[config.mk]
export PLATFORM = asap7
export DESIGN_NAME = seg7_scan_ctrl
export DESIGN_NICKNAME = d
export VERILOG_FILES = /design/src/rtl/seg7_pkg.sv /design/src/rtl/hex_to_seg7.sv /design/src/rtl/seg7_scan_ctrl.sv
export SDC_FILE = /design/constraint.sdc
export NUM_CORES = 1
export LEC_CHECK = 0
export BUFFER_PORTS_ARGS = -buffer_cell BUFx2_ASAP7_75t_R
export CORE_MARGIN = 1
export CORE_UTILIZATION = 64
export CORNER = TC
export DETAILED_ROUTE_END_ITERATION = 8
export GPL_TIMING_DRIVEN = 0
export PLACE_DENSITY = 0.95
export SYNTH_ARGS = -nofsm -noshare
export SYNTH_HDL_FRONTEND = slang
export SYNTH_SLANG_ARGS = --single-unit
[constraint.sdc]
# times in ps, capacitances in fF
create_clock -name clk -period 612 [get_ports clk]
set_input_delay 122.4 -clock clk [delete_from_list [all_inputs] [get_ports clk]]
set_output_delay 122.4 -clock clk [all_outputs]
set_load 10 [all_outputs]
[src/rtl/seg7_pkg.sv]
// seg7_pkg: shared definitions for the seven-segment scan controller.
//   HEX_SEG  : 16-entry nibble -> segment table, active-high, bit order {g,f,e,d,c,b,a}
//   SEG_OFF  : active-high "all segments dark" pattern
//   clog2    : ceiling log2 for sizing counters from parameters
package seg7_pkg;

  localparam logic [6:0] SEG_OFF = 7'h00;

  localparam logic [6:0] HEX_SEG [16] = '{
    7'h3F, 7'h06, 7'h5B, 7'h4F,   // 0 1 2 3
    7'h66, 7'h6D, 7'h7D, 7'h07,   // 4 5 6 7
    7'h7F, 7'h6F, 7'h77, 7'h7C,   // 8 9 A b
    7'h39, 7'h5E, 7'h79, 7'h71    // C d E F
  };

  function automatic int clog2(input int value);
    int result;
    result = 0;
    for (int v = value - 1; v > 0; v = v >> 1) begin
      result++;
    end
    return result;
  endfunction

endpackage

[src/rtl/hex_to_seg7.sv]
// hex_to_seg7: combinational hex nibble to seven-segment decoder.
//   nibble  : 4-bit hex value
//   pattern : active-high segments {g,f,e,d,c,b,a}
// Output polarity is left to the caller.
module hex_to_seg7
  import seg7_pkg::*;
(
  input  logic [3:0] nibble,
  output logic [6:0] pattern
);

  assign pattern = HEX_SEG[nibble];

endmodule

[src/rtl/seg7_scan_ctrl.sv]
// seg7_scan_ctrl: time-multiplexed seven-segment driver.
//   clk        : board clock
//   reset      : asynchronous, active-low
//   data_in    : DIGITS hex nibbles, digit 0 in [3:0] (rightmost)
//   data_valid : one-cycle strobe capturing data_in/lz_blank into the pending register
//   lz_blank   : blank leading zero digits (digit 0 never blanked)
//   seg        : registered segments {g,f,e,d,c,b,a}, polarity set by ACTIVE_LOW
//   an         : registered digit enables, one-hot while lit
//   frame_tick : one-cycle pulse in the first cycle of each digit-0 slot
//   pending    : captured data is waiting for the next frame boundary
// Optional feature macro SEG7_DP_EN adds dp_in[DIGITS-1:0] (captured with
// data_in) and a dp output with the same polarity as seg.
//
// Handshake: data_valid has no back-pressure. Every cycle it is high is
// accepted into the pending register (last write wins); the pending word is
// copied to the display register only on a frame boundary so a frame never
// mixes old and new digits.
module seg7_scan_ctrl
  import seg7_pkg::*;
#(
  parameter int DIGITS     = 4,
  parameter int PRESCALE   = 100000,
  parameter int GUARD      = 16,
  parameter bit ACTIVE_LOW = 1'b1
)(
  input  logic                  clk,
  input  logic                  reset,
  input  logic [4*DIGITS-1:0]   data_in,
  input  logic                  data_valid,
  input  logic                  lz_blank,
  output logic [6:0]            seg,
  output logic [DIGITS-1:0]     an,
  output logic                  frame_tick,
  output logic                  pending
`ifdef SEG7_DP_EN
  ,
  input  logic [DIGITS-1:0]     dp_in,
  output logic                  dp
`endif
);

  localparam int PW = clog2(PRESCALE);
  localparam int IW = (DIGITS > 1) ? clog2(DIGITS) : 1;

  localparam logic [PW-1:0] PRESC_MAX = PW'(PRESCALE - 1);
  localparam logic [IW-1:0] IDX_MAX   = IW'(DIGITS - 1);

  // XOR masks that convert active-high internals to pin polarity.
  localparam logic [6:0]        SEG_POL = {7{ACTIVE_LOW}};
  localparam logic [DIGITS-1:0] AN_POL  = {DIGITS{ACTIVE_LOW}};

  // ---------------------------------------------------------------------------
  // Scan timebase
  // ---------------------------------------------------------------------------
  logic [PW-1:0] presc;
  logic [IW-1:0] idx;
  logic          presc_wrap;
  logic          frame_edge;

  assign presc_wrap = (presc == PRESC_MAX);
  // The edge that returns the index to 0 is the frame boundary.
  assign frame_edge = presc_wrap && (idx == IDX_MAX);

  always_ff @(posedge clk or negedge reset) begin
    if (!reset) begin
      presc <= '0;
      idx   <= '0;
    end else begin
      if (presc_wrap) begin
        presc <= '0;
        idx   <= (idx == IDX_MAX) ? '0 : idx + 1'b1;
      end else begin
        presc <= presc + 1'b1;
      end
    end
  end

  // ---------------------------------------------------------------------------
  // Pending and display registers
  // ---------------------------------------------------------------------------
  logic [4*DIGITS-1:0] pend_nib;
  logic                pend_lz;
  logic [4*DIGITS-1:0] disp_nib;
  logic                disp_lz;
`ifdef SEG7_DP_EN
  logic [DIGITS-1:0]   pend_dp;
  logic [DIGITS-1:0]   disp_dp;
`endif

  always_ff @(posedge clk or negedge reset) begin
    if (!reset) begin
      pend_nib   <= '0;
      pend_lz    <= 1'b0;
      disp_nib   <= '0;
      disp_lz    <= 1'b0;
      pending    <= 1'b0;
      frame_tick <= 1'b0;
`ifdef SEG7_DP_EN
      pend_dp    <= '0;
      disp_dp    <= '0;
`endif
    end else begin
      frame_tick <= frame_edge;
      // Commit uses the value already pending; a strobe on the same edge
      // becomes the next pending value.
      if (frame_edge && pending) begin
        disp_nib <= pend_nib;
        disp_lz  <= pend_lz;
`ifdef SEG7_DP_EN
        disp_dp  <= pend_dp;
`endif
      end
      if (data_valid) begin
        pend_nib <= data_in;
        pend_lz  <= lz_blank;
        pending  <= 1'b1;
`ifdef SEG7_DP_EN
        pend_dp  <= dp_in;
`endif
      end else if (frame_edge) begin
        pending  <= 1'b0;
      end
    end
  end

  // ---------------------------------------------------------------------------
  // Leading-zero blanking: walk down from the most significant digit while
  // every digit seen so far is zero.
  // ---------------------------------------------------------------------------
  logic [DIGITS-1:0] digit_nz;
  logic [DIGITS-1:0] blank;
  logic              upper_zero;

  always_comb begin
    digit_nz   = '0;
    blank      = '0;
    upper_zero = 1'b1;
    for (int k = 0; k < DIGITS; k++) begin
`ifdef SEG7_DP_EN
      digit_nz[k] = (|disp_nib[4*k +: 4]) | disp_dp[k];
`else
      digit_nz[k] = |disp_nib[4*k +: 4];
`endif
    end
    for (int k = DIGITS - 1; k >= 1; k--) begin
      upper_zero = upper_zero & ~digit_nz[k];
      blank[k]   = disp_lz & upper_zero;
    end
  end

  // ---------------------------------------------------------------------------
  // Current-digit selection
  // ---------------------------------------------------------------------------
  logic [3:0]        cur_nib;
  logic              cur_blank;
  logic [DIGITS-1:0] cur_onehot;
`ifdef SEG7_DP_EN
  logic              cur_dp;
`endif

  always_comb begin
    cur_nib    = '0;
    cur_blank  = 1'b0;
    cur_onehot = '0;
`ifdef SEG7_DP_EN
    cur_dp     = 1'b0;
`endif
    for (int k = 0; k < DIGITS; k++) begin
      if (idx == IW'(k)) begin
        cur_nib       = disp_nib[4*k +: 4];
        cur_blank     = blank[k];
        cur_onehot[k] = 1'b1;
`ifdef SEG7_DP_EN
        cur_dp        = disp_dp[k];
`endif
      end
    end
  end

  logic [6:0] cur_pattern;

  hex_to_seg7 u_dec (
    .nibble  (cur_nib),
    .pattern (cur_pattern)
  );

  // Anodes stay dark for the first GUARD cycles of each slot so the previous
  // digit's segments cannot ghost onto the new anode.
  logic in_guard;

  generate
    if (GUARD > 0) begin : g_guard
      assign in_guard = (presc < PW'(GUARD));
    end else begin : g_no_guard
      assign in_guard = 1'b0;
    end
  endgenerate

  logic [6:0]        seg_hi;
  logic [DIGITS-1:0] an_hi;

  always_comb begin
    seg_hi = cur_blank ? SEG_OFF : cur_pattern;
    an_hi  = (in_guard || cur_blank) ? '0 : cur_onehot;
  end

  // ---------------------------------------------------------------------------
  // Registered pin drivers
  // ---------------------------------------------------------------------------
  always_ff @(posedge clk or negedge reset) begin
    if (!reset) begin
      seg <= SEG_OFF ^ SEG_POL;
      an  <= AN_POL;
`ifdef SEG7_DP_EN
      dp  <= ACTIVE_LOW;
`endif
    end else begin
      seg <= seg_hi ^ SEG_POL;
      an  <= an_hi ^ AN_POL;
`ifdef SEG7_DP_EN
      dp  <= (cur_dp & ~cur_blank) ^ ACTIVE_LOW;
`endif
    end
  end

endmodule

# --- Yosys cells after proc, flatten, opt, wreduce, memory -nomap -nowiden ---
# Memories as Yosys holds them, arrays and structs flattened.
# Index checks and enable logic that the tools add are counted.
word_totals:
  regBits: 66
  rom_bits: 112
  out_inout_bits: 13
  word_cells: 57
  memories: 1
memory_table:
  columns: ["memory", "depth", "word_bits", "rd", "rd_clocked_by_memory_dff", "write_ports", "line_no", "text"]
  rows:
  - ["(name not given)", 16, 7, 1, 0, 0, "hex_to_seg7.sv:12", "assign pattern = HEX_SEG[nibble];"]
op_classes:
  addsub: 2
  n_lt_le_gt_ge: 2
  eq_ne: 4
  n_mux: 19
  bitwise: 11
  reduce_logical: 8
op_table:
  columns: ["operator", "n"]
  rows:
  - ["$mux W7", 3]
  - ["$mux W4", 5]
  - ["$add A17 B1 Y17 const B", 1]
  - ["$eq A17 B17 Y1 const B", 1]
  - ["$lt A17 B5 Y1 const B", 1]
  - ["$mux W17", 1]
  - ["$reduce_or A4 Y1", 3]
  - ["$mux W1", 9]
  - ["$not A7 Y7", 1]
  - ["$and A1 B1 Y1", 5]
  - ["$ge A5 B5 Y1 const B", 1]
  - ["$not A4 Y5", 1]
  - ["$eq A2 B2 Y1 const B", 2]
  - ["$not A4 Y4", 1]
  - ["$not A1 Y1", 3]
  - ["$add A2 B1 Y2 const B", 1]
  - ["$eq A2 B1 Y1 const B", 1]
  - ["$logic_and A1 B1 Y1", 2]
  - ["$logic_not A2 Y1", 1]
  - ["$mux W2", 1]
  - ["$reduce_bool A2 Y1", 1]
  - ["$logic_or A1 B1 Y1", 1]

# --- Logic depth before layout (Yosys ltp) ---
# Gate-level depths: netlist of run 1.
depth:
  depth_word: 11
  ltp_mapped: 8
  depth_no_buf: 5

# --- By module ---
# From an unflattened synthesis of run 1, not the netlist that was laid out.
hier_totals:
  hier_cells: 302
  hier_area_um2: 47.983
modules_own_cells:
  columns: ["mod", "instances", "cells_per_inst", "area_each_um2", "seq_area_each_um2"]
  rows:
  - ["seg7_scan_ctrl", 1, 268, 44.396, 25.019]
  - ["hex_to_seg7", 1, 34, 3.587, 0.000]

# --- Worst setup path before layout of run 1 ---
# Ideal clock, no wire load.
synth_timing:
  path_kind: "register -> register"
  start: "register presc[0]"
  end: "register presc[15]"
  t_arrival_ps: 317.2
  t_required_ps: 593.1
  path_slack_ps: 275.9
  path_stages_with_launch: 7
  path_buffers: 1
  period_less_slack_ps: 336.1
  path_cell_list: "DFFASRHQNx1 -> OR5x1 -> BUFx3 -> OR5x1 -> OR4x1 -> XOR2x2 -> AND2x2"
synth_between:
  elab_chain_len: 2
  elab_cells_between_ends: 3
  cone_classes: "add/sub: 1; eq/ne: 1; mux: 1"
synth_rtl:
  columns: ["item", "line_no", "text"]
  rows:
  - ["start, declared", "seg7_scan_ctrl.sv:55", "logic [PW-1:0] presc;"]
  - ["start signal, assigned", "seg7_scan_ctrl.sv:73", "presc <= presc + 1'b1;"]
  - ["$add A17 B1 Y17 or $eq A17 B17 Y1 (tied branches)", "seg7_scan_ctrl.sv:73, seg7_scan_ctrl.sv:60", null]
  - ["$mux W17 (*)", "seg7_scan_ctrl.sv:69", "if (presc_wrap) begin"]
# Every way passes the cells marked *; elsewhere a longest branch is shown, timed or not.
# A chain may end at the register's enable or synchronous reset.

# --- Worst setup path after layout of run 1 ---
# Same ends and word-level chain as after synthesis.

==> impl_metrics.py, run 1 <==
metrics = {
    "floorplan": {
        "dieWidth_um": 10.55,
        "pin_count": 33,
        "start_util": 0.6589,
        "dieArea_um2": 111.2,
        "die_h_um": 10.55,
        "coreArea_um2": 70.96,
        "rows": 31,
    },
    "pwr": {
        "leakage_uw": 0.04118,
        "p_per_area_mw_per_mm2": 3164,
        "vdd_drop_max_mv": 1.109,
    },
    "final_layout": {
        "nFillCells": 299,
        "synthToLayoutAreaGrowth_pct": 18.99,
        "drive_above_1_share": 0.3150,
        "fin_cells": 462,
        "multiInputGateArea_um2": 19.73,
        "seqCellArea_um2": 25.02,
        "nNetsFinal": 417,
        "antenna_cells": 0,
        "layout_common_cells": "66 x DFFASRHQNx1, 66 x TIEHIx1, 52 x BUFx2",
    },
    "sta": {
        "drv_slew": 0,
        "period_needed_ps": 360.7,
        "max_freq_mhz": 2773,
        "setup_viol": 0,
        "rsz0062_at_grt": "no",
        "timing.final.ws_setup_ps": 251.3,
        "hold_viol_final": 0,
        "worst_slew_pin_slew_ps": 86.11,
        "fin_tns_setup_ps": 0,
        "slew_headroom": 0.7309,
        "skew_ps": 5.478,
        "final.period_utilization": 0.5893,
    },
    "route": {
        "route.vias.total": 2944,
        "drt_iter0_markers": 86,
        "dr.pass1.iters": 4,
        "viasPerCell": 6.372,
        "drt-wirelength-per-cell_um": 1.602,
        "postRouteAntennaNets": 0,
        "drt_wl_total_um": 740,
        "drc_errors": 0,
    },
    "cts": {
        "cts_resized": 0,
        "ctsHoldBuffers": 0,
        "cts_root_buf": "BUFx2",
        "cts_buffer_depth": 2,
        "htree_levels": 3,
        "clkSlewWorstSetupHoldPaths_ps": 31,
        "postCtsSetupBuffers": 0,
        "clock_latency_ps": 62,
        "cts_made_buffers": 9,
        "clkSinkCount": 66,
        "cts_tree": "done",
    },
    "place": {
        "globalplace.congestion": 0.5699,
        "pre_cts_ws_ps": 257.8,
        "portBuffers": 31,
        "place_inst": 446,
        "dp_hpwl_um": 527.5,
    },
    "yosys": {
        "syn_inst": 288,
        "synth.avg_cell_area_um2": 0.1624,
        "ys_ff_latch": 66,
        "yosysSeqAreaShare": 0.5351,
        "synth_cell_types": 30,
        "yosys_warnings": 1,
        "syn_area_um2": 46.76,
    },
    "setup_path": {
        "crit_path_max_fanout": 7,
        "rr_worst_depth": 6,
        "r2r_slack_ps": 251,
        "start_kind": "register",
        "required_ps": 661,
        "path_class": "register to register",
        "crit_path_end_kind": "register",
        "r2r_start": "presc[0]$_DFF_PN0_",
        "r2r_end": "presc[15]$_DFF_PN0_",
        "arrival_ps": 409,
    },
    "worst_hold_path": {
        "hold_end": "disp_nib[15]$_DFFE_PN0P_",
        "holdCritStartpoint": "pend_nib[15]$_DFFE_PN0P_",
        "holdCritPathClass": "register to register",
        "worstHoldPathCells": 1,
    },
    "global_route": {
        "grt_max_degree": 67,
        "grt_pass1_wl_um": 1219,
        "track_usage": 0.08487,
        "grt_overflow": 0,
        "grt_pass1_vias": 2762,
    },
    "job": {
        "maxCapViolCount": 0,
    },
    "run_status": {
        "status": "finished, final reports clean",
    },
}
==> sequential cells by signal, indices dropped and copies added, names as in the netlist <==
signal      cells
pend_nib       16
pending         1
seg             7
disp_nib       16
presc          17
pend_lz         1
an              4
disp_lz         1
frame_tick      1
idx             2
==> stage by stage <==
stage	utilization	total power, uW	hold slack, ps	cell area [um2]
after floorplan	-	97.84	57.24	49.60
after global placement	0.7563	102.8	59.28	53.67
after detailed placement	0.7563	103.1	59.63	53.67
after CTS	0.7750	175.0	54.81	55.00
after global routing	0.7841	181.2	52.68	55.64
final	0.7841	176.1	54.94	55.64
==> Yosys cell counts <==
cell / number / area, um2
DFFASRHQNx1: 66 / 25.02
AND2x2: 29 / 2.537
INVx1: 23 / 1.006
NOR2x1: 23 / 2.012
AO21x1: 22 / 1.925
AOI21x1: 17 / 1.983
OR3x1: 14 / 1.225
BUFx2: 12 / 0.8748
AND3x1: 9 / 0.7873
NAND2x1: 9 / 0.7873
XOR2x2: 9 / 1.443
OA211x2: 8 / 0.9331
OR2x2: 8 / 0.6998
AO211x2: 5 / 1.166
AOI211x1: 5 / 0.8748
OR5x1: 4 / 0.4666
AND4x1: 3 / 0.3062
AND5x1: 3 / 0.3499
AO221x1: 3 / 0.4374
OAI21x1: 3 / 0.3499
OR4x1: 3 / 0.3062
XNOR2x2: 2 / 0.3208
AO21x2: 1 / 0.1021
BUFx3: 1 / 0.08748
MAJx2: 1 / 0.1312
NAND3x1: 1 / 0.1604
OA21x2: 1 / 0.1021
OA222x2: 1 / 0.1750
OA22x2: 1 / 0.1458
TIEHIx1: 1 / 0.04374
==> worst max-delay path by stage <==
stage | startpoint | endpoint | slack (ps) | cells after the start
after floorplan | presc[0]$_DFF_PN0_ | presc[15]$_DFF_PN0_ | 276 | 6
after global placement | presc[0]$_DFF_PN0_ | presc[15]$_DFF_PN0_ | 263 | 6
after detailed placement | presc[0]$_DFF_PN0_ | presc[15]$_DFF_PN0_ | 258 | 6
after CTS | presc[0]$_DFF_PN0_ | presc[15]$_DFF_PN0_ | 254 | 6
after global routing | presc[0]$_DFF_PN0_ | presc[15]$_DFF_PN0_ | 245 | 6
final | presc[0]$_DFF_PN0_ | presc[15]$_DFF_PN0_ | 251 | 6
==> metal layers <==
| metal | vias to the layer above | track usage | wire [um] |
|---|---|---|---|
| M1 | 1133 | - | - |
| M2 | 1620 | 0.1840 | 259 |
| M3 | 175 | 0.1696 | 384 |
| M4 | 16 | 0.03505 | 77 |
| M5 | 0 | 0.02888 | 19 |
| M6 | 0 | 0 | 0 |
| M7 | - | 0 | 0 |
==> cells by family after synthesis <==
family / share of synthesized area
other: 0.0009355
xor gates and xnor gates: 0.03773
AOI/OAI and AO/OA: 0.1752
adders and majority gates: 0.002806
and+or+nand+nor: 0.2061
buffers and inverters: 0.04210
DFF: 0.5351
==> worst max-delay path: stages (launching register included) <==
cell and delay, ps:
DFFASRHQNx1 82, OR5x1 54, BUFx3 26, OR5x1 69, OR4x1 56, XOR2x2 39, AND2x2 19
==> power by group <==
group / total [uW] / internal, uW / switching, uW
registers: 87.3 / 84.3 / 2.98
logic: 14.5 / 5.72 / 8.77
clock network: 74.2 / 32.3 / 41.9
total: 176 / 122 / 53.7
==> cell type report <==
class                      instances  share of cell area
multi-input combinational        185              0.3546
clock buffer                      12             0.02123
timing repair buffer              33             0.05215
buffer                            13             0.01730
sequential                        66              0.4497
tap                               62             0.03249
clock inverter                     2            0.002621
tie                               66             0.05189
inverter                          23             0.01808
Power figures use the tool's default switching activity.
==> inputs of run 2 (changes only) <==
- CORE_UTILIZATION: 64 -> 54
- PLACE_DENSITY: 0.95 -> 0.89
- clock period: 612 -> 310 ps (I/O delays scaled with it)
==> run 2 against run 1 <==
Worst hold slack worse by 41 ps; sequential share of layout area is 1.1 points lower; critical endpoint is now disp_nib[13]$_DFFE_PN0P_; maximum frequency is 19% higher; non-clock buffer count is 11 higher; cell area is 2.6% higher; setup slack worse by 240 ps; global-route usage is 1.0 points lower; die area is 15% higher.
==> impl_metrics.py, run 2 (same netlist as run 1, synthesis figures left out) <==
metrics = {
    "sta": {
        "slew_headroom": 0.7593,
        "whs_ps": 14.42,
        "skew_ps": 6.539,
        "period_needed_ps": 301.9,
        "max_freq_mhz": 3313,
        "setup_viol": 0,
        "final.period_utilization": 0.9737,
        "rsz0062_at_grt": "no",
        "drv_slew": 0,
        "fin_tns_setup_ps": 0,
        "hold_viol_final": 0,
        "worst_slew_pin_slew_ps": 77.02,
    },
    "final_layout": {
        "nNetsFinal": 428,
        "multiInputGateArea_um2": 19.81,
        "nFillCells": 404,
        "largestRegisters": "presc (17), disp_nib (16), pend_nib (16)",
        "seqCellArea_um2": 25.02,
        "drive_above_1_share": 0.3422,
        "top_register": "presc",
        "layout_common_cells": "66 x DFFASRHQNx1, 66 x TIEHIx1, 50 x BUFx2",
        "stdcell_area_um2": 57.07,
        "final_util": 0.6732,
        "synthToLayoutAreaGrowth_pct": 22.05,
        "antenna_cells": 0,
        "largest_reg_flops": 17,
    },
    "cts": {
        "clock_latency_ps": 62,
        "clkSlewWorstSetupHoldPaths_ps": 31,
        "cts_buffer_depth": 2,
        "htree_levels": 3,
        "cts_tree": "done",
        "cts_made_buffers": 9,
        "clkSinkCount": 66,
        "cts_root_buf": "BUFx2",
    },
    "pwr": {
        "p_total_uw": 343.6,
        "vdd_drop_max_mv": 1.957,
        "p_per_area_mw_per_mm2": 6020,
        "leakage_uw": 0.04425,
    },
    "route": {
        "drt_wl_total_um": 732,
        "drt-wirelength-per-cell_um": 1.525,
        "viasPerCell": 6.215,
        "drc_errors": 0,
        "postRouteAntennaNets": 0,
        "drt_iter0_markers": 71,
        "route.vias.total": 2983,
        "dr.pass1.iters": 4,
    },
    "floorplan": {
        "dieArea_um2": 127.8,
        "start_util": 0.5516,
        "die_h_um": 11.31,
        "coreArea_um2": 84.77,
        "dieWidth_um": 11.31,
        "rows": 34,
        "pin_count": 33,
    },
    "setup_path": {
        "start_kind": "register",
        "crit_path_end_kind": "register",
        "path_buf_inv": 3,
        "critical-path-top-delay-family": "simple AND/OR/NAND/NOR gates",
        "required_ps": 352,
        "arrival_ps": 344,
        "cp_cell_sequence": "BUFx3 -> BUFx4f -> OR3x1 -> OR4x2 -> BUFx6f -> AND2x2 -> AOI21x1",
        "cpPeakStageDelay_ps": 60,
        "crit_path_max_fanout": 10,
        "path_class": "register to register",
        "cp_slowest_cell": "DFFASRHQNx1",
    },
    "place": {
        "dp_hpwl_um": 526.5,
        "dpl_cell_area_um2": 53.84,
        "globalplace.congestion": 0.5809,
        "portBuffers": 31,
    },
    "worst_hold_path": {
        "holdCritPathClass": "input pin to register",
    },
    "global_route": {
        "grt_pass1_wl_um": 1228,
        "track_usage": 0.07467,
        "grt_pass1_vias": 2832,
        "grt_overflow": 0,
        "grt_max_degree": 67,
    },
    "job": {
        "maxCapViolCount": 0,
    },
    "run_status": {
        "status": "finished, final reports clean",
    },
}
[run 2: cell types whose count changed in the layout (fill, tap and decap cells not counted), sizes merged]
cell	change
BUF	+12
[run 2: metal layers]
layer  up-vias  global-route usage  routed length (um)
M7           -                   0                   0
M6           0                   0                   0
M5           0             0.02298                  16
M4          21             0.02763                  75
M3         161              0.1522                 382
M2        1645              0.1650                 256
M1        1156                   -                   -
[run 2: per-stage QoR]
stage	instances	worst slack [ps]
2_1_floorplan	353	-10.90
3_3_place_gp	452	-24.02
3_5_place_dp	452	-30.47
4_1_cts	475	-1.968
5_1_grt	480	1.307
6_report	480	8.138
[run 2: final timing paths]
check / endpoint / cells after the start / start / slack (ps)
min: pend_nib[12]$_DFFE_PN0P_ / 2 / data_in[12] / 14
min in group asynchronous: presc[13]$_DFF_PN0_ / 2 / reset / 16
max in group asynchronous: seg[4]$_DFF_PN1_ / 4 / reset / 177
max: disp_nib[13]$_DFFE_PN0P_ / 7 / idx[0]$_DFFE_PN0P_ / 8
max reg2reg: disp_nib[13]$_DFFE_PN0P_ / 7 / idx[0]$_DFFE_PN0P_ / 8
min reg2reg: disp_nib[5]$_DFFE_PN0P_ / 1 / pend_nib[5]$_DFFE_PN0P_ / 53
[run 2: area by class of cell]
class	instances	area share
Buffer	12	0.01865
Clock buffer	13	0.02018
Clock inverter	2	0.002555
Inverter	23	0.01763
Multi-Input combinational cell	185	0.3472
Sequential cell	66	0.4384
Tap cell	68	0.03475
Tie cell	66	0.05059
Timing Repair Buffer	45	0.07001
[run 2: power breakdown]
part           switching, uW  internal, uW
logic                   17.4          11.5
registers               5.66           166
clock network           83.2          59.3
[run 2: what timing repair did]
action | in CTS | in global routing
pin swaps | 3 | 3
setup endpoints to repair | 16 | 13
setup buffers | 8 | 3
resized for setup | 8 | 4
hold buffers | 0 | 1
endpoints found under the hold margin | 0 | 14
==> inputs of run 3 (changes only) <==
- clock period: 310 -> 250 ps (I/O delays scaled with it)
==> run 3 against run 2 <==
The run now ends with negative setup slack unresolved; power rose by 30%; sequential power up 24%; core utilization increased by 7.7 points; worst hold slack worse by 2.7 ps; critical path type unchanged; largest power group unchanged.
==> impl_metrics.py, run 3 (same netlist as run 1, synthesis figures left out) <==
metrics = {
    "setup_path": {
        "arrival_ps": 352,
        "path_class": "register to register",
        "required_ps": 295,
        "cp_slowest_cell": "DFFASRHQNx1",
        "crit_path_end_kind": "register",
        "cpPeakStageDelay_ps": 68,
        "cp_cell_sequence": "OR5x1 -> OR5x1 -> OR4x1 -> BUFx3 -> NOR2x1 -> AO21x2",
        "start_kind": "register",
        "cp_common_cell": "OR5x1",
        "crit_path_max_fanout": 5,
    },
    "floorplan": {
        "die_h_um": 11.31,
        "start_util": 0.5516,
        "pin_count": 33,
        "dieArea_um2": 127.8,
        "coreArea_um2": 84.77,
        "rows": 34,
        "dieWidth_um": 11.31,
    },
    "cts": {
        "cts_root_buf": "BUFx2",
        "clkSlewWorstSetupHoldPaths_ps": 33,
        "htree_levels": 3,
        "clock_latency_ps": 63,
        "cts_tree": "done",
        "clkSinkCount": 66,
        "cts_made_buffers": 9,
        "cts_buffer_depth": 2,
    },
    "final_layout": {
        "nNetsFinal": 475,
        "largestRegisters": "presc (17), disp_nib (16), pend_nib (16)",
        "drive_above_1_share": 0.4192,
        "layout_common_cells": "66 x DFFASRHQNx1, 66 x TIEHIx1, 63 x BUFx2",
        "synthToLayoutAreaGrowth_pct": 35.95,
        "largest_reg_flops": 17,
        "stdcell_area_um2": 63.57,
        "top_register": "presc",
        "final_util": 0.7499,
        "antenna_cells": 0,
    },
    "sta": {
        "slew_headroom": 0.6361,
        "period_needed_ps": 307.4,
        "max_freq_mhz": 3254,
        "whs_ps": 11.76,
        "timing.final.ws_setup_ps": -57.35,
        "drv_slew": 0,
        "worst_slew_pin_slew_ps": 116.5,
        "setup_viol": 42,
        "final.period_utilization": 1.229,
        "skew_ps": 6.102,
        "rsz0062_at_grt": "yes",
        "hold_viol_final": 0,
    },
    "global_route": {
        "grt_pass1_vias": 2959,
        "grt_max_degree": 67,
        "grt_overflow": 0,
        "grt_pass1_wl_um": 1365,
        "track_usage": 0.08381,
    },
    "route": {
        "dr.pass1.iters": 3,
        "drt-wirelength-per-cell_um": 1.772,
        "drc_errors": 0,
        "drt_wl_total_um": 932,
        "postRouteAntennaNets": 0,
        "drt_iter0_markers": 78,
        "route.vias.total": 3344,
        "viasPerCell": 6.357,
    },
    "job": {
        "maxCapViolCount": 0,
    },
    "pwr": {
        "p_per_area_mw_per_mm2": 7029,
        "p_total_uw": 446.8,
        "leakage_uw": 0.06007,
        "vdd_drop_max_mv": 2.232,
    },
    "place": {
        "dpl_cell_area_um2": 55.11,
        "dp_hpwl_um": 534.7,
        "globalplace.congestion": 0.5583,
        "pre_cts_ws_ps": -85.97,
        "portBuffers": 31,
    },
    "worst_hold_path": {
        "holdCritPathClass": "input pin to asynchronous set/reset pin",
    },
    "run_status": {
        "status": "finished with violations",
        "violations": "negative setup slack",
    },
}
-- run 3: final timing paths --
path / start / depth (start not counted) / to / slack, ps
worst min-delay path: reset / 2 / presc[12]$_DFF_PN0_ / 12
worst min register to register: pend_nib[15]$_DFFE_PN0P_ / 1 / disp_nib[15]$_DFFE_PN0P_ / 54
max in group asynchronous: reset / 4 / disp_nib[12]$_DFFE_PN0P_ / 114
min in group clk: data_in[0] / 3 / pend_nib[0]$_DFFE_PN0P_ / 18
worst max register to register: presc[4]$_DFF_PN0_ / 6 / presc[16]$_DFF_PN0_ / -57
worst max-delay path: presc[4]$_DFF_PN0_ / 6 / presc[16]$_DFF_PN0_ / -57
-- run 3: power by group --
group | internal [uW] | switching, uW
clock | 88.4 | 105
sequential | 206 | 7.25
combinational | 17.2 | 22.9
total | 312 | 135
-- run 3: through the flow --
step / std cells / setup TNS [ps]
6_report: 526 / -1370
3_5_place_dp: 452 / -1347
2_1_floorplan: 353 / -861.1
4_1_cts: 492 / -1397
5_1_grt: 526 / -1650
3_3_place_gp: 452 / -1203
-- run 3: final cells by class --
cell class	count	area (um2)
Buffer	11	1.458
Clock buffer	13	1.312
Clock inverter	1	0.08748
Fill cell	343	21.20
Inverter	23	1.123
Multi-Input combinational cell	185	21.37
Sequential cell	66	25.02
Tap cell	68	1.983
Tie cell	66	2.887
Timing Repair Buffer	93	8.325
-- run 3: per-layer routing --
layer	wire length, um	track usage	up-vias	share of wire
M1	-	-	1249	-
M2	292	0.1811	1806	0.31
M3	501	0.1772	269	0.54
M4	110	0.02730	20	0.12
M5	26	0.02565	0	0.028
M6	0	0	0	0
M7	0	0	-	0
-- run 3: worst max-delay path: cells and delay by family (launching register included) --
kind            cells  cell delay, ps
flops               1              68
compound gates      1              22
simple gates        4             173
buf+inv             1              25
-- run 3: repair_timing --
| item | in CTS | in global routing |
|---|---|---|
| hold buffers | 0 | 18 |
| setup buffers | 26 | 16 |
| pin swaps | 23 | 25 |
| resized for setup | 21 | 12 |
| endpoints found under the hold margin | 0 | 27 |
| cloned | 1 | 0 |
| endpoints found under the setup margin | 42 | 42 |
